`src/rtl/baccarat_pkg.sv`:
```
`default_nettype none
// ============================================================================
// Module      : baccarat_pkg
// Description : Shared types and helpers for the Punto Banco table: FSM state
//               encoding, card valuation, dealer third-card rule and the
//               mod-10 reduction used by hand scoring.
// Revision    : 1.0 - initial release
// ============================================================================
package baccarat_pkg;

    typedef enum logic [3:0] {
        ST_IDLE  = 4'd0,
        ST_P1    = 4'd1,
        ST_D1    = 4'd2,
        ST_P2    = 4'd3,
        ST_D2    = 4'd4,
        ST_EVAL  = 4'd5,
        ST_P3    = 4'd6,
        ST_EVAL3 = 4'd7,
        ST_D3    = 4'd8,
        ST_DONE  = 4'd9
    } state_t;

    // A two-card total of 8 or 9 ends the round immediately.
    localparam logic [3:0] NATURAL_MIN = 4'd8;
    // Highest two-card score on which a hand takes a third card.
    localparam logic [3:0] DRAW_MAX    = 4'd5;

    // Ranks 1-9 count face value; tens, court cards, 0 and unused codes count 0.
    function automatic logic [3:0] card_value(input logic [3:0] rank);
        return ((rank >= 4'd1) && (rank <= 4'd9)) ? rank : 4'd0;
    endfunction

    // Reduce a raw total (at most 27) to 0-9 without a divider.
    function automatic logic [3:0] mod10_sum(input logic [4:0] sum);
        logic [4:0] r;
        if (sum >= 5'd20)
            r = sum - 5'd20;
        else if (sum >= 5'd10)
            r = sum - 5'd10;
        else
            r = sum;
        return r[3:0];
    endfunction

    // Dealer third-card decision once the player has drawn card value v.
    function automatic logic dealer_draws(input logic [3:0] dscore, input logic [3:0] v);
        logic draw;
        case (dscore)
            4'd0, 4'd1, 4'd2: draw = 1'b1;
            4'd3:             draw = (v != 4'd8);
            4'd4:             draw = (v >= 4'd2) && (v <= 4'd7);
            4'd5:             draw = (v >= 4'd4) && (v <= 4'd7);
            4'd6:             draw = (v >= 4'd6) && (v <= 4'd7);
            default:          draw = 1'b0;
        endcase
        return draw;
    endfunction

endpackage
`default_nettype wire

```
`src/rtl/baccarat_table_hand_score.sv`:
```
`default_nettype none
// ============================================================================
// Module      : hand_score
// Description : Combinational baccarat hand score from up to three card ranks.
//               Undealt slots hold rank 0 and therefore add nothing.
// Revision    : 1.0 - initial release
// ============================================================================
module hand_score
    import baccarat_pkg::*;
(
    input  logic [3:0] i_card1,
    input  logic [3:0] i_card2,
    input  logic [3:0] i_card3,
    output logic [3:0] o_score
);

    logic [4:0] w_sum;

    // Sum card values in 5 bits, then fold into 0-9.
    always_comb begin
        w_sum   = {1'b0, card_value(i_card1)}
                + {1'b0, card_value(i_card2)}
                + {1'b0, card_value(i_card3)};
        o_score = mod10_sum(w_sum);
    end

endmodule
`default_nettype wire

```
`src/rtl/baccarat_table.sv`:
```
`default_nettype none
// ============================================================================
// Module      : baccarat_table
// Description : Punto Banco round controller. Samples the dealer card stream
//               on step pulses, applies third-card rules, scores both hands
//               and registers the round result.
// Revision    : 1.0 - initial release
// ============================================================================
module baccarat_table
    import baccarat_pkg::*;
(
    input  logic       clock,
    input  logic       reset,
    input  logic [3:0] new_card,
    input  logic       start,
    input  logic       step,
    output logic [3:0] pcard1,
    output logic [3:0] pcard2,
    output logic [3:0] pcard3,
    output logic [3:0] dcard1,
    output logic [3:0] dcard2,
    output logic [3:0] dcard3,
    output logic [3:0] pscore,
    output logic [3:0] dscore,
    output logic       player_win,
    output logic       dealer_win,
    output logic       done
);

    state_t     r_state;
    state_t     w_state_next;

    logic [3:0] r_pcard1, r_pcard2, r_pcard3;
    logic [3:0] r_dcard1, r_dcard2, r_dcard3;
    logic       r_player_win, r_dealer_win, r_done;

    logic [3:0] w_pscore, w_dscore, w_dscore_final;
    logic       w_clear, w_finish;
    logic       w_ld_p1, w_ld_p2, w_ld_p3, w_ld_d1, w_ld_d2, w_ld_d3;

    hand_score u_player_score (
        .i_card1 (r_pcard1),
        .i_card2 (r_pcard2),
        .i_card3 (r_pcard3),
        .o_score (w_pscore)
    );

    hand_score u_dealer_score (
        .i_card1 (r_dcard1),
        .i_card2 (r_dcard2),
        .i_card3 (r_dcard3),
        .o_score (w_dscore)
    );

    // Result is latched on the same edge that captures dcard3, so fold the
    // incoming card into the dealer score when finishing from D3.
    always_comb begin
        w_dscore_final = w_dscore;
        if (r_state == ST_D3)
            w_dscore_final = mod10_sum({1'b0, w_dscore} + {1'b0, card_value(new_card)});
    end

    // Next-state decode plus per-slot load strobes.
    always_comb begin
        w_state_next = r_state;
        w_clear      = 1'b0;
        w_finish     = 1'b0;
        w_ld_p1      = 1'b0;
        w_ld_p2      = 1'b0;
        w_ld_p3      = 1'b0;
        w_ld_d1      = 1'b0;
        w_ld_d2      = 1'b0;
        w_ld_d3      = 1'b0;
        case (r_state)
            ST_IDLE, ST_DONE: begin
                if (start) begin
                    w_clear      = 1'b1;
                    w_state_next = ST_P1;
                end
            end
            ST_P1: if (step) begin w_ld_p1 = 1'b1; w_state_next = ST_D1; end
            ST_D1: if (step) begin w_ld_d1 = 1'b1; w_state_next = ST_P2; end
            ST_P2: if (step) begin w_ld_p2 = 1'b1; w_state_next = ST_D2; end
            ST_D2: if (step) begin w_ld_d2 = 1'b1; w_state_next = ST_EVAL; end
            ST_EVAL: begin
                if ((w_pscore >= NATURAL_MIN) || (w_dscore >= NATURAL_MIN)) begin
                    w_finish     = 1'b1;
                    w_state_next = ST_DONE;
                end else if (w_pscore <= DRAW_MAX) begin
                    w_state_next = ST_P3;
                end else if (w_dscore <= DRAW_MAX) begin
                    w_state_next = ST_D3;
                end else begin
                    w_finish     = 1'b1;
                    w_state_next = ST_DONE;
                end
            end
            ST_P3: if (step) begin w_ld_p3 = 1'b1; w_state_next = ST_EVAL3; end
            ST_EVAL3: begin
                if (dealer_draws(w_dscore, card_value(r_pcard3))) begin
                    w_state_next = ST_D3;
                end else begin
                    w_finish     = 1'b1;
                    w_state_next = ST_DONE;
                end
            end
            ST_D3: begin
                if (step) begin
                    w_ld_d3      = 1'b1;
                    w_finish     = 1'b1;
                    w_state_next = ST_DONE;
                end
            end
            default: w_state_next = ST_IDLE;
        endcase
    end

    // State register.
    always_ff @(posedge clock) begin
        if (reset)
            r_state <= ST_IDLE;
        else
            r_state <= w_state_next;
    end

    // Card slot registers; cleared by reset or a new round.
    always_ff @(posedge clock) begin
        if (reset || w_clear) begin
            r_pcard1 <= 4'd0;
            r_pcard2 <= 4'd0;
            r_pcard3 <= 4'd0;
            r_dcard1 <= 4'd0;
            r_dcard2 <= 4'd0;
            r_dcard3 <= 4'd0;
        end else begin
            if (w_ld_p1) r_pcard1 <= new_card;
            if (w_ld_p2) r_pcard2 <= new_card;
            if (w_ld_p3) r_pcard3 <= new_card;
            if (w_ld_d1) r_dcard1 <= new_card;
            if (w_ld_d2) r_dcard2 <= new_card;
            if (w_ld_d3) r_dcard3 <= new_card;
        end
    end

    // Result flags, set on entry to DONE and held until the next round.
    always_ff @(posedge clock) begin
        if (reset || w_clear) begin
            r_player_win <= 1'b0;
            r_dealer_win <= 1'b0;
            r_done       <= 1'b0;
        end else if (w_finish) begin
            r_player_win <= (w_pscore >= w_dscore_final);
            r_dealer_win <= (w_dscore_final >= w_pscore);
            r_done       <= 1'b1;
        end
    end

    assign pcard1     = r_pcard1;
    assign pcard2     = r_pcard2;
    assign pcard3     = r_pcard3;
    assign dcard1     = r_dcard1;
    assign dcard2     = r_dcard2;
    assign dcard3     = r_dcard3;
    assign pscore     = w_pscore;
    assign dscore     = w_dscore;
    assign player_win = r_player_win;
    assign dealer_win = r_dealer_win;
    assign done       = r_done;

endmodule
`default_nettype wire
```
`config.mk`:
```
export PLATFORM = ihp-sg13g2
export DESIGN_NAME = baccarat_table
export DESIGN_NICKNAME = d
export VERILOG_FILES = /design/src/rtl/baccarat_pkg.sv /design/src/rtl/baccarat_table_hand_score.sv /design/src/rtl/baccarat_table.sv
export SDC_FILE = /design/constraint.sdc
export NUM_CORES = 1
export LEC_CHECK = 0
export ABC_AREA = 1
export BUFFER_PORTS_ARGS = -buffer_cell sg13g2_buf_2
export CORE_ASPECT_RATIO = 0.6
export CORE_MARGIN = 20
export CORE_UTILIZATION = 35
export DETAILED_ROUTE_END_ITERATION = 7
export PLACE_DENSITY = 0.61
export RECOVER_POWER = 100
export SLEW_MARGIN = 5
export SYNTH_ARGS = -nofsm -noshare
export SYNTH_HDL_FRONTEND = slang
export SYNTH_SLANG_ARGS = --single-unit
```
`constraint.sdc`:
```
create_clock -name clock -period 6 [get_ports clock]
set_clock_uncertainty 0.1 [all_clocks]
set_input_delay 1.2 -clock clock [delete_from_list [all_inputs] [get_ports clock]]
set_output_delay 1.2 -clock clock [all_outputs]
set_load 0.02 [all_outputs]
```
`ihp-sg13g2_excerpts/config.mk`:
```
# Excerpt of ihp-sg13g2/config.mk
# The design's config.mk overrides what is set with ?=.
export DONT_USE_CELLS += \
sg13g2_lgcp_1 \
sg13g2_sighold \
sg13g2_slgcp_1 \
sg13g2_dfrbp_2
export MIN_ROUTING_LAYER    ?= Metal2
export MAX_ROUTING_LAYER    ?= Metal5
```
`ihp-sg13g2_excerpts/tech.lef`:
```
# Excerpt of ihp-sg13g2/lef/sg13g2_tech.lef
LAYER Metal2
  TYPE ROUTING ;
  DIRECTION VERTICAL ;
  PITCH 0.48 ;
  WIDTH 0.20 ;
END Metal2
LAYER Metal3
  TYPE ROUTING ;
  DIRECTION HORIZONTAL ;
  PITCH 0.42 ;
  WIDTH 0.20 ;
END Metal3
LAYER Metal4
  TYPE ROUTING ;
  DIRECTION VERTICAL ;
  PITCH 0.48 ;
  WIDTH 0.20 ;
END Metal4
LAYER Metal5
  TYPE ROUTING ;
  DIRECTION HORIZONTAL ;
  PITCH 0.42 ;
  WIDTH 0.20 ;
END Metal5
# Excerpt of ihp-sg13g2/lef/sg13g2_stdcell.lef
SITE CoreSite
  CLASS CORE ;
  SIZE 0.48 BY 3.78 ;
END CoreSite
```
`ihp-sg13g2_excerpts/setRC.tcl`:
```
# Excerpt of ihp-sg13g2/setRC.tcl
# Resistance in kohm and capacitance in pF, per um of wire. Final timing uses extracted values instead.
set_layer_rc -layer Metal2 -resistance 2.53519E-03 -capacitance 1.69121E-04
set_layer_rc -layer Metal3 -resistance 1.54329E-03 -capacitance 1.82832E-04
set_layer_rc -layer Metal4 -resistance 6.31424E-04 -capacitance 1.66454E-04
set_layer_rc -layer Metal5 -resistance 6.84051E-04 -capacitance 8.57431E-05
set_wire_rc -signal -resistance 2.07259E-03 -capacitance 1.73072E-04
set_wire_rc -clock -resistance 2.48603E-03 -capacitance 1.44812E-04
```
`ihp-sg13g2_excerpts/cells.lib`:
```
/* Parts of the Liberty data used for synthesis and timing (excerpt, values as in the source). It
   holds, for a selection of cell families, the type with the most instances after synthesis (run
   1). Some cells of the worst setup path after layout (run 1) are included. Delay tables are given
   for some arcs of that path. Further tables are examples, with their first few index points only.
   Everything else is left out. */
/* ihp-sg13g2/lib/sg13g2_stdcell_typ_1p20V_25C.lib */
library (sg13g2_stdcell_typ_1p20V_25C) {
  delay_model : table_lookup;
  capacitive_load_unit (1,pf);
  leakage_power_unit : "1pW";
  time_unit : "1ns";
  voltage_unit : "1V";
  nom_temperature : 25;
  nom_voltage : 1.2;
  operating_conditions (sg13g2_stdcell_typ_1p20V_25C) {
    process : 1;
    temperature : 25;
    voltage : 1.2;
  }
  power_lut_template (POWER_7x7ds1) {
    variable_1 : input_transition_time;
    variable_2 : total_output_net_capacitance;
  }
  lu_table_template (TIMING_DELAY_7x7ds1) {
    variable_1 : input_net_transition;
    variable_2 : total_output_net_capacitance;
  }
  cell (sg13g2_dfrbpq_1) {
    area : 48.9888;
    pin (Q) {
      direction : "output";
      function : "IQ";
      timing () {
        related_pin : "CLK";
        timing_sense : non_unate;
        timing_type : rising_edge;
        cell_rise (TIMING_DELAY_7x7ds1) {
          index_1 ("0.0186, 0.0966, 0.174, 0.3294, 0.6408, 1.263, 2.5074");
          index_2 ("0.001, 0.0234, 0.039, 0.0648, 0.108, 0.18, 0.3");
          values ( \
            "0.156312, 0.221556, 0.264872, 0.336742, 0.456284, 0.655461, 0.98727", \
            "0.193883, 0.259702, 0.303134, 0.374646, 0.494267, 0.693571, 1.02603", \
            "0.219552, 0.28525, 0.328671, 0.400172, 0.519756, 0.718981, 1.05283", \
            "0.258003, 0.323679, 0.367198, 0.438686, 0.558207, 0.75734, 1.0894", \
            "0.313349, 0.378983, 0.422406, 0.494019, 0.613563, 0.812697, 1.14462", \
            "0.389671, 0.455303, 0.498808, 0.570266, 0.689911, 0.889149, 1.22102", \
            "0.492522, 0.55849, 0.601935, 0.673454, 0.793027, 0.992345, 1.32417" \
          );
        }
      }
    }
    pin (CLK) {
      direction : "input";
      capacitance : 0.00276968;
    }
    pin (D) {
      direction : "input";
      capacitance : 0.00141962;
    }
    pin (RESET_B) {
      direction : "input";
      capacitance : 0.00508666;
    }
    ff (IQ,IQN) {
      clear : "RESET_B'";
      clocked_on : "CLK";
      next_state : "D";
    }
  }
  cell (sg13g2_inv_1) {
    area : 5.4432;
    cell_leakage_power : 63.0032;
    pin (Y) {
      direction : "output";
      function : "!(A)";
    }
    pin (A) {
      direction : "input";
      capacitance : 0.00286745;
    }
  }
  cell (sg13g2_nand2_1) {
    area : 7.2576;
    cell_leakage_power : 81.2456;
    pin (Y) {
      direction : "output";
      function : "!(A*B)";
      internal_power () {
        related_pin : "B";
        rise_power (POWER_7x7ds1) {
          index_1 ("0.0186, 0.0966");
          index_2 ("0.001, 0.0234");
          values ( \
            "0.00191815, 0.00206323", \
            "0.00176814, 0.00192937" \
          );
        }
      }
    }
    pin (A) {
      direction : "input";
      capacitance : 0.00288593;
    }
    pin (B) {
      direction : "input";
      capacitance : 0.00297812;
    }
  }
  cell (sg13g2_nand2b_1) {
    area : 9.072;
    pin (Y) {
      direction : "output";
      function : "!(!A_N*B)";
      timing () {
        related_pin : "B";
        timing_sense : negative_unate;
        timing_type : combinational;
        cell_fall (TIMING_DELAY_7x7ds1) {
          index_1 ("0.0186, 0.0966, 0.174, 0.3294, 0.6408, 1.263, 2.5074");
          index_2 ("0.001, 0.0234, 0.039, 0.0648, 0.108, 0.18, 0.3");
          values ( \
            "0.0378554, 0.132506, 0.196462, 0.302053, 0.478916, 0.773413, 1.26427", \
            "0.0611691, 0.167966, 0.232847, 0.338875, 0.515902, 0.81089, 1.30158", \
            "0.0754259, 0.198831, 0.266945, 0.37446, 0.551809, 0.846785, 1.33795", \
            "0.0940075, 0.24977, 0.326231, 0.441276, 0.622631, 0.918241, 1.40941", \
            "0.118875, 0.329258, 0.423382, 0.556032, 0.754215, 1.0608, 1.55492", \
            "0.15409, 0.447406, 0.570418, 0.737968, 0.97323, 1.31611, 1.83709", \
            "0.205912, 0.609021, 0.783527, 1.00924, 1.31097, 1.72908, 2.32408" \
          );
        }
      }
    }
    pin (A_N) {
      direction : "input";
      capacitance : 0.00224218;
    }
    pin (B) {
      direction : "input";
      capacitance : 0.00302537;
    }
  }
  cell (sg13g2_nor2_1) {
    area : 7.2576;
    cell_leakage_power : 82.9235;
    pin (Y) {
      direction : "output";
      function : "!(A+B)";
      internal_power () {
        related_pin : "B";
        rise_power (POWER_7x7ds1) {
          index_1 ("0.0186, 0.0966, 0.174");
          index_2 ("0.001, 0.0234");
          values ( \
            "0.00214703, 0.00254861", \
            "0.00206685, 0.00230515", \
            "0.00221496, 0.00228389" \
          );
        }
      }
    }
    pin (A) {
      direction : "input";
      capacitance : 0.00304068;
    }
    pin (B) {
      direction : "input";
      capacitance : 0.00291906;
    }
  }
  cell (sg13g2_nor2b_1) {
    area : 9.072;
    pin (Y) {
      direction : "output";
      function : "!(A+!B_N)";
      timing () {
        related_pin : "B_N";
        timing_sense : positive_unate;
        timing_type : combinational;
        cell_rise (TIMING_DELAY_7x7ds1) {
          index_1 ("0.0186, 0.0966, 0.174, 0.3294, 0.6408, 1.263, 2.5074");
          index_2 ("0.001, 0.0234, 0.039, 0.0648, 0.108, 0.18, 0.3");
          values ( \
            "0.0718906, 0.203199, 0.292994, 0.441362, 0.689935, 1.10338, 1.79305", \
            "0.105429, 0.236985, 0.327056, 0.475574, 0.724119, 1.13847, 1.82787", \
            "0.126989, 0.258726, 0.348764, 0.49739, 0.746092, 1.15988, 1.85035", \
            "0.15766, 0.290193, 0.380441, 0.529099, 0.777586, 1.19165, 1.88131", \
            "0.199678, 0.335331, 0.425212, 0.574097, 0.822785, 1.23694, 1.92687", \
            "0.257633, 0.399417, 0.489182, 0.638048, 0.887326, 1.3009, 1.99071", \
            "0.33249, 0.488753, 0.578974, 0.728364, 0.977157, 1.39116, 2.08124" \
          );
        }
      }
    }
    pin (A) {
      direction : "input";
      capacitance : 0.00292348;
    }
    pin (B_N) {
      direction : "input";
      capacitance : 0.00226593;
    }
  }
}
```
### The excerpt's cells in the synthesized netlist (run 1)

Instances and area:

| cell | number | area (um^2) |
|---|---|---|
| nor2_1 | 76 | 551.6 |
| inv_1 | 59 | 321.1 |
| nand2_1 | 58 | 420.9 |
| dfrbpq_1 | 31 | 1518.7 |
| nor2b_1 | 13 | 117.9 |
| nand2b_1 | 4 | 36.3 |
| other types (21) | 180 | 1879.6 |
| all cells | 421 | 4846.1 |

### Cell delays on the worst setup path of the routed design (run 1)

Loads are pin plus wire capacitance. Wire resistance can move a delay away from a plain table lookup.

| launch | value |
|---|---|
| kind | flip-flop to output port |
| clock arrival at the launching flip-flop | 0.1673 ns |

Arc by arc:

| cell | timing arc | transitions | wire delay to the input (ns) | input slew (ns) | load (pF) | arc delay (ns) | arrival at the output (ns) |
|---|---|---|---|---|---|---|---|
| dfrbpq_1 | CLK->Q | rise->rise | 0.0000 | 0.0250 | 0.0299 | 0.2424 | 0.4096 |
| inv_1 | A->Y | rise->fall | 0.0006 | 0.1267 | 0.0033 | 0.0528 | 0.4630 |
| nor2_1 | B->Y | fall->rise | 0.0000 | 0.0354 | 0.0157 | 0.1291 | 0.5921 |
| inv_1 | A->Y | rise->fall | 0.0001 | 0.1467 | 0.0080 | 0.0758 | 0.6680 |
| nor2_1 | B->Y | fall->rise | 0.0001 | 0.0527 | 0.0064 | 0.0789 | 0.7470 |
| nand2b_1 | A_N->Y | rise->rise | 0.0000 | 0.0740 | 0.0055 | 0.0890 | 0.8361 |
| xnor2_1 | B->Y | rise->rise | 0.0000 | 0.0424 | 0.0109 | 0.1155 | 0.9516 |
| nor2b_1 | B_N->Y | rise->rise | 0.0001 | 0.1197 | 0.0097 | 0.1629 | 1.1147 |
| nor2b_1 | B_N->Y | rise->rise | 0.0001 | 0.1038 | 0.0039 | 0.1244 | 1.2391 |
| a21o_1 | B1->X | rise->rise | 0.0000 | 0.0606 | 0.0076 | 0.0909 | 1.3301 |
| nand2_1 | A->Y | rise->fall | 0.0001 | 0.0457 | 0.0072 | 0.0657 | 1.3959 |
| nand2_1 | B->Y | fall->rise | 0.0000 | 0.0588 | 0.0153 | 0.0862 | 1.4821 |
| inv_1 | A->Y | rise->fall | 0.0002 | 0.0788 | 0.0113 | 0.0683 | 1.5506 |
| o21ai_1 | A2->Y | fall->rise | 0.0000 | 0.0512 | 0.0098 | 0.1338 | 1.6845 |
| nand2b_1 | B->Y | rise->fall | 0.0001 | 0.1300 | 0.0066 | 0.0955 | 1.7801 |
| xnor2_1 | B->Y | fall->rise | 0.0000 | 0.0609 | 0.0259 | 0.2141 | 1.9942 |
| buf_1 | A->X | rise->rise | 0.0005 | 0.2378 | 0.0227 | 0.1816 | 2.1764 |

| at the end point | value |
|---|---|
| arrival time | 2.1767 ns |
| data required time | 4.7000 ns |
| slack | 2.5233 ns |

==> PnR_summary.wiki, run 1 <==
{| class="wikitable"
! Metric !! Value
|-
| Drt wl/cell || between 20 and 25 um
|-
| Sequential element share of the synthesized area || between 30% and 40%
|-
| Port buffer count || 42
|-
| Fraction of synthesized cell area taken by the top area cell type || between 30% and 40%
|-
| Worst max-slew margin expressed relative to the limit || a little under nine tenths
|-
| Distinct cell type count of the synthesized netlist || 27
|-
| Clock transition at the registers of the reported paths || approximately 30 ps
|-
| Number of clock sinks || 31
|-
| Peak supply drop || approximately 2200 uV
|-
| Die height || 131 um
|-
| Crit path kind || reg -> out
|-
| Routability Congestion || between 0.5 and 0.6
|-
| Iter 0 DRT Violations || 119
|-
| Number of diodes || 0
|-
| Num tapcells || 0
|-
| Via count || approximately 2.8k
|-
| Number of nets with antenna violations after detailed routing || 0
|-
| Clock buffers created by TritonCTS || 9
|-
| Cell leakage power || approximately 480 nW
|-
| Clk buf depth || 2
|-
| First-pass GRT wire length || roughly 17000 um
|-
| Pwr/cell area || between 100 and 150 nW/um2
|-
| Number of standard cells after synthesis || between 400 and 500
|-
| Setup Viol. Count Final || 0
|-
| Kind of launch point of the worst setup path || flop
|-
| Mapped Avg Cell Area || roughly 12 um2
|-
| Setup repair after global routing missed its margin || no
|-
| Die Area || approximately 25000 um2
|-
| Data arrival time of the critical path || 2180 ps
|-
| Type of destination of the critical path || output port
|-
| Site row count || 23
|-
| Pin count of the biggest net entering global routing || 9
|-
| Warnings from Yosys || 1
|-
| Maximum level of the CTS H-tree || 3
|-
| Max Clock Freq || between 200 and 300 MHz
|-
| Final period util || between 50% and 60%
|-
| Outcome || finished, final reports clean
|-
| Overall global routing resource usage || 5.90%
|-
| Pins over their fanout limit || 0
|-
| Effective utilization at floorplan || 36.8%
|-
| Synth area leaders || dfrbpq_1 (31%), nor2_1 (11%), nand2_1 (8.7%)
|-
| Max-cap violations || 0
|-
| Sw Share || roughly a third
|-
| Global route total overflow || 0
|-
| Largest fanout on the critical path || 5
|-
| Vias in the first global route || around 2.9k
|-
| Min-delay worst type || reg -> reg
|-
| Net switching power || between 200 and 300 uW
|-
| Count of hold buffers inserted by post-cts repair || 0
|-
| Avg Vias per Cell || about 5.5
|-
| Clock root buffer || buf_8
|-
| Number of placed I/O pins || 43
|-
| Core ar. || approximately 13000 um2
|-
| Leading post-synthesis cells by instance count || nor2_1 (76), inv_1 (59), nand2_1 (58), a21oi_1 (44), dfrbpq_1 (31)
|-
| Final-layout setup total negative slack || 0 ps
|-
| Final wirelength || around 11000 um
|-
| Fraction of power consumed by the clock network || around 22%
|-
| Tot Pwr || just under 800 uW
|-
| DRC violation count after routing || 0
|-
| Cell area after synthesis || approximately 4800 um2
|-
| Initial DRT Pass Iterations || 4
|-
| Number of antenna violations at the first check in global routing || 0
|-
| Share of total power in combinational logic || between 30% and 40%
|-
| Total half-perimeter wirelength after legalization and detailed placement || about 9300 um
|-
| Final-stage net count || between 500 and 600
|-
| Area Growth Syn to Fin || 15.2%
|-
| Cell with the most instances after synthesis || nor2_1
|-
| Clock tree from TritonCTS || done
|-
| Post-synth top area cell || dfrbpq_1
|-
| Cells resized by post-CTS repair || 0
|-
| Total count of max-transition violations in the final report || 0
|-
| Post-CTS setup buffers || 0
|-
| Top flip-flop cell by instance count after synthesis || dfrbpq_1
|-
| Cell Int Power || ~520 uW
|-
| Insertion delay to the later sink of the worst-skew pair || 170 ps
|-
| Post-synthesis register bit count || 31
|-
| Chip width || between 150 and 200 um
|-
| Part of the power in registers || a little over two fifths
|-
| Final hold vios || 0
|-
| Share of final-layout standard cells stronger than drive strength 1 || 10.3%
|-
| Transition time at the pin with the least slew margin || roughly 370 ps
|-
| Minimum period implied by the final worst setup slack || 3480 ps
|-
| Data required time at the worst endpoint || 4700 ps
|}
metal layers:
layer	wire length (um)	global-route usage, %	up-vias
Metal5	0	0	-
Metal4	230	0	0
Metal3	5790	11.5	47
Metal2	4830	12.1	1202
Metal1	-	-	1504
per-stage QoR:
stage / setup slack [ps] / utilization [%] / instances / hold WS (ps) / area (um2)
final: 2520 / 42.3 / 503 / 192 / 5580
after global routing: 2350 / 42.3 / 503 / 212 / 5580
after CTS: 2590 / 42.9 / 503 / 198 / 5660
after detailed placement: 2800 / 41.3 / 493 / 190 / 5450
after global placement: 2830 / 41.3 / 493 / 189 / 5450
after floorplan: 3110 / - / 451 / 215 / 5060
logic make-up after synthesis:
group	share of synthesized area (%)
and+or+nand+nor	38.9
AOI/OAI and AO/OA	15.9
buffers and inverters	7.68
DFF	31.3
xor gates and xnor gates	5.99
other	0.150
power by group through the flow:
| stage | sequential [mW] | combinational, mW | clock (mW) |
|---|---|---|---|
| 2_1_floorplan | 0.333 | 0.211 | 0 |
| 3_3_place_gp | 0.328 | 0.290 | 0 |
| 3_5_place_dp | 0.329 | 0.292 | 0 |
| 4_1_cts | 0.327 | 0.293 | 0.174 |
| 5_1_grt | 0.329 | 0.322 | 0.183 |
| 6_report | 0.326 | 0.287 | 0.171 |
critical path, stage by stage (launching register included):
cell      delay (ps)
dfrbpq_1         240
inv_1             50
nor2_1           130
inv_1             80
nor2_1            80
nand2b_1          90
xnor2_1          120
nor2b_1          160
nor2b_1          120
a21o_1            90
nand2_1           70
nand2_1           90
inv_1             70
o21ai_1          130
nand2b_1         100
xnor2_1          210
buf_1            180
layout by cell type (no fill, tap or decap), types with 4 or more instances in the layout:
cell      synthesis  final
nand2_2          22     21
nor3_1            6      6
buf_1             4     40
dfrbpq_1         31     31
a21oi_1          44     45
a22oi_1           4      4
nor2_1           76     76
o21ai_1          22     22
buf_2             0      6
nor2_2            5      5
inv_1            59     60
nand3_1          23     23
nor2b_2           8      6
xor2_1            6      6
nand2_1          58     59
tiehi             1     31
nand2b_1          4      4
and2_1            5      5
a221oi_1          5      5
xnor2_1          14     14
buf_8             0      9
nor2b_1          13     15
path summary, 6_finish.rpt:
check	startpoint	depth (start not counted)	slack, ps	endpoint
max	pcard3[1]	16	2520	pscore[1]
min	done	2	190	done
max reg2reg	dcard2[3]	27	3120	player_win
min reg2reg	done	2	190	done
final cells by class:
type,count,area (um2)
flip-flops and latches,31,1520
multi-input cells,324,2930
clock buffers,9,212
repair buffers,46,345
tie cells,31,225
fillers,917,7610
clock inverters,1,5.44
inverters,61,343
flip-flops by register name, indices dropped and copies added, names as in the netlist:
name and cells:
pcard3 4, pcard1 4, dealer_win 1, dcard2 4
dcard1 4, dcard3 4, done 1, player_win 1
pcard2 4, r_state 4
No activity file was read; power rests on OpenSTA's default activity.
==> run 2: changes to the inputs <==
PLACE_DENSITY = 0.63   (was 0.61)
clock period = 3 ns   (was 6 ns; I/O delays follow)
==> run 2 against run 1 <==
  * Register-to-register slack worse by 2800 ps
  * Non-clock buffer count is 5 higher
  * Clock power is 98% higher
  * Sequential cell count stayed put
  * Largest power group unchanged
  * Worst hold slack hardly changed
==> PnR_summary.wiki, run 2 (same netlist as run 1, synthesis figures left out) <==
{| class="wikitable"
! Metric !! Value
|-
| Drt wl/cell || 21.4 um (was 21.6 um)
|-
| GR Metal4 Demand/Resource || 0% (unchanged)
|-
| Core ar. || 13200 um2 (unchanged)
|-
| Final hold vios || 0 (unchanged)
|-
| Number of cells traversed by the worst hold path || 2 (unchanged)
|-
| Type of destination of the critical path || output port (unchanged)
|-
| Critical-path cell with the highest stage delay || dfrbpq_1 (unchanged)
|-
| Routability Congestion || 0.514 (was 0.511)
|-
| Crit path kind || reg -> out (unchanged)
|-
| Kind of launch point of the worst setup path || flop (unchanged)
|-
| Combined flip-flop and latch cell area || 1520 um2 (about the same)
|-
| Via count || 2799 (was 2753)
|-
| Chip width || 192 um (unchanged)
|-
| Instance count after placement with tap cells included || 493 (unchanged)
|-
| Library cell appearing most often on the critical path || inv_1 (unchanged)
|-
| Clock transition at the registers of the reported paths || 20 ps (was 30 ps)
|-
| Cell leakage power || 488 nW (was 481 nW)
|-
| CP Buf/Inv Count || 5 (was 4)
|-
| Count of hold buffers inserted by post-cts repair || 0 (unchanged)
|-
| Iter 0 DRT Violations || 109 (was 119)
|-
| Clock root buffer || buf_8 (unchanged)
|-
| Minimum period implied by the final worst setup slack || approximately 2800 ps
|-
| Avg Vias per Cell || 5.51 (was 5.47)
|-
| Global route total overflow || 0 (unchanged)
|-
| Total count of max-transition violations in the final report || 0 (unchanged)
|-
| Total half-perimeter wirelength after legalization and detailed placement || 9080 um (was 9270 um)
|-
| Metal3 global-route usage || 11.6% (was 11.5%)
|-
| Overall global routing resource usage || 5.93% (was 5.90%)
|-
| Pwr/cell area || 280 nW/um2 (was 140 nW/um2)
|-
| Number of placed I/O pins || 43 (unchanged)
|-
| Final Non-Filler Cells || 508 (was 503)
|-
| Number of clock sinks || 31 (unchanged)
|-
| Maximum level of the CTS H-tree || 3 (unchanged)
|-
| Die height || 131 um (unchanged)
|-
| Port buffer count || 42 (unchanged)
|-
| Max Clock Freq || ~360 MHz
|-
| Pin count of the biggest net entering global routing || 9 (unchanged)
|-
| Final period util || between 90% and 100%
|-
| Die Area || 25200 um2 (unchanged)
|-
| End-of-flow core utilization || 43.0% (was 42.3%)
|-
| Share of final-layout standard cells stronger than drive strength 1 || 12.8% (was 10.3%)
|-
| Worst max-slew margin expressed relative to the limit || 85.4% (was 85.3%)
|-
| Peak supply drop || 5520 uV (was 2210 uV)
|-
| DRC violation count after routing || 0 (unchanged)
|-
| Clk buf depth || 2 (unchanged)
|-
| Sw Share || 33.6% (was 33.5%)
|-
| Delay of the slowest critical-path stage || 220 ps (was 240 ps)
|-
| Most common cell after layout, fill and taps aside || nor2_1 (unchanged)
|-
| Insertion delay to the later sink of the worst-skew pair || 170 ps (about the same)
|-
| Part of the power in registers || 41.0% (was 41.6%)
|-
| Pins over their fanout limit || 0 (unchanged)
|-
| Clock buffers created by TritonCTS || 9 (unchanged)
|-
| Area of the multi-input gates || 2970 um2 (was 2930 um2)
|-
| Cell Int Power || 1.05 mW (was 520 uW)
|-
| Largest fanout on the critical path || 5 (unchanged)
|-
| Number of antenna violations at the first check in global routing || 0 (unchanged)
|-
| Largest delay contributor family on the critical path || simple AND/OR/NAND/NOR gates (unchanged)
|-
| Site row count || 23 (unchanged)
|-
| Min-delay worst type || reg -> reg (unchanged)
|-
| Num tapcells || 0 (unchanged)
|-
| GR peak layer || Metal2 (unchanged)
|-
| Data required time at the worst endpoint || 2300 ps (was 4700 ps)
|-
| Vias in the first global route || 2853 (was 2884)
|-
| Net switching power || 534 uW (was 263 uW)
|-
| Number of diodes || 0 (unchanged)
|-
| Outcome || finished, final reports clean (unchanged)
|-
| Initial DRT Pass Iterations || 4 (unchanged)
|-
| Final-stage net count || 517 (was 512)
|-
| Total of fill cells in the finished design || 868 (was 917)
|-
| Transition time at the pin with the least slew margin || 366 ps (was 368 ps)
|-
| Final wirelength || 10900 um (about the same)
|-
| Reg2reg path depth || 25 (was 27)
|-
| Area Growth Syn to Fin || 16.9% (was 15.2%)
|-
| Stages on worst setup path || 17 (was 16)
|-
| Clock tree from TritonCTS || done (unchanged)
|-
| First-pass GRT wire length || 17100 um (unchanged)
|-
| Fraction of power consumed by the clock network || 21.4% (was 21.8%)
|-
| Max-cap violations || 0 (unchanged)
|-
| Data arrival time of the critical path || 2110 ps (was 2180 ps)
|-
| Commonest non-fill, non-tap cells in the layout || nor2_1 (74), inv_1 (60), nand2_1 (59), a21oi_1 (43), buf_1 (41) (was nor2_1 (76), inv_1 (60), nand2_1 (59), a21oi_1 (45), buf_1 (40))
|-
| Share of total power in combinational logic || 37.6% (was 36.6%)
|-
| Setup Viol. Count Final || 0 (unchanged)
|-
| Crit-path cells || inv_1 -> nor2_1 -> inv_1 -> nor2_1 -> nand2b_1 -> xnor2_1 -> nor2b_1 -> nor2b_1 -> a21o_1 -> nand2_1 -> nand2_1 -> inv_1 -> o21ai_1 -> nand2b_1 -> xnor2_1 -> buf_2 -> buf_2 (was inv_1 -> nor2_1 -> inv_1 -> nor2_1 -> nand2b_1 -> xnor2_1 -> nor2b_1 -> nor2b_1 -> a21o_1 -> nand2_1 -> nand2_1 -> inv_1 -> o21ai_1 -> nand2b_1 -> xnor2_1 -> buf_1)
|-
| Global Route Metal2 Usage || 12.0% (was 12.1%)
|-
| Effective utilization at floorplan || 36.8% (unchanged)
|-
| Number of nets with antenna violations after detailed routing || 0 (unchanged)
|}
## run 2: metal layers
metal / vias to the layer above / routed length, um / part of all wire, %
Metal5: - / 0 / 0
Metal4: 0 / 309 / 2.8
Metal2: 1234 / 4810 / 44
Metal1: 1506 / - / -
Metal3: 59 / 5780 / 53
## run 2: timing repair
action / 4_1_cts / 5_1_grt
setup endpoints to repair: 0 / 2
resized for setup: 0 / 7
setup buffers: 0 / 5
## run 2: worst register-to-register path, stage delays in order (launching register included)
cell and delay [ps]:
dfrbpq_1 220, inv_1 50, nor2_1 130, inv_1 80
nor2_1 80, nand2b_1 90, xnor2_1 130, nor2b_1 160
nor2b_1 120, a21o_1 90, nand2_1 60, nand2_1 80
inv_1 70, o21ai_1 150, nand2b_1 100, xnor2_1 110
inv_1 50, o21ai_1 100, nand2_1 90, a21oi_1 130
nor2_1 60, nand2_1 80, inv_1 60, nand2_1 40
nor2b_2 100, nor2b_2 30
## run 2: cell type report
class / instances / area share [%]
Sequential cell: 31 / 26.9
Inverter: 61 / 6.05
Clock inverter: 1 / 0.0961
Tie cell: 31 / 3.97
Timing Repair Buffer: 51 / 6.85
Clock buffer: 9 / 3.75
Multi-Input combinational cell: 324 / 52.4
## run 2: worst paths after layout
path | startpoint | to | slack (ps)
worst max register to register | pcard3[1] | dealer_win | 330
worst max-delay path | pcard3[1] | pscore[1] | 190
worst min-delay path | done | done | 190
worst min register to register | done | done | 190
## run 2: power by group through the flow
stage	clock network [mW]	registers [mW]	logic, mW
finish	0.339	0.651	0.597
global route	0.365	0.655	0.663
CTS	0.347	0.651	0.591
detailed placement	0	0.656	0.586
global placement	0	0.655	0.580
floorplan	0	0.665	0.423
## run 2: through the flow
step	cell area (um2)	TNS [ps]	power [mW]	hold WS [ps]	worst slack, ps
6_report	5660	0	1.59	192	187
5_1_grt	5660	-4.21	1.68	219	-4.21
4_1_cts	5660	0	1.59	197	221
3_5_place_dp	5450	0	1.24	190	293
3_3_place_gp	5450	0	1.23	190	340
2_1_floorplan	5060	0	1.09	215	539
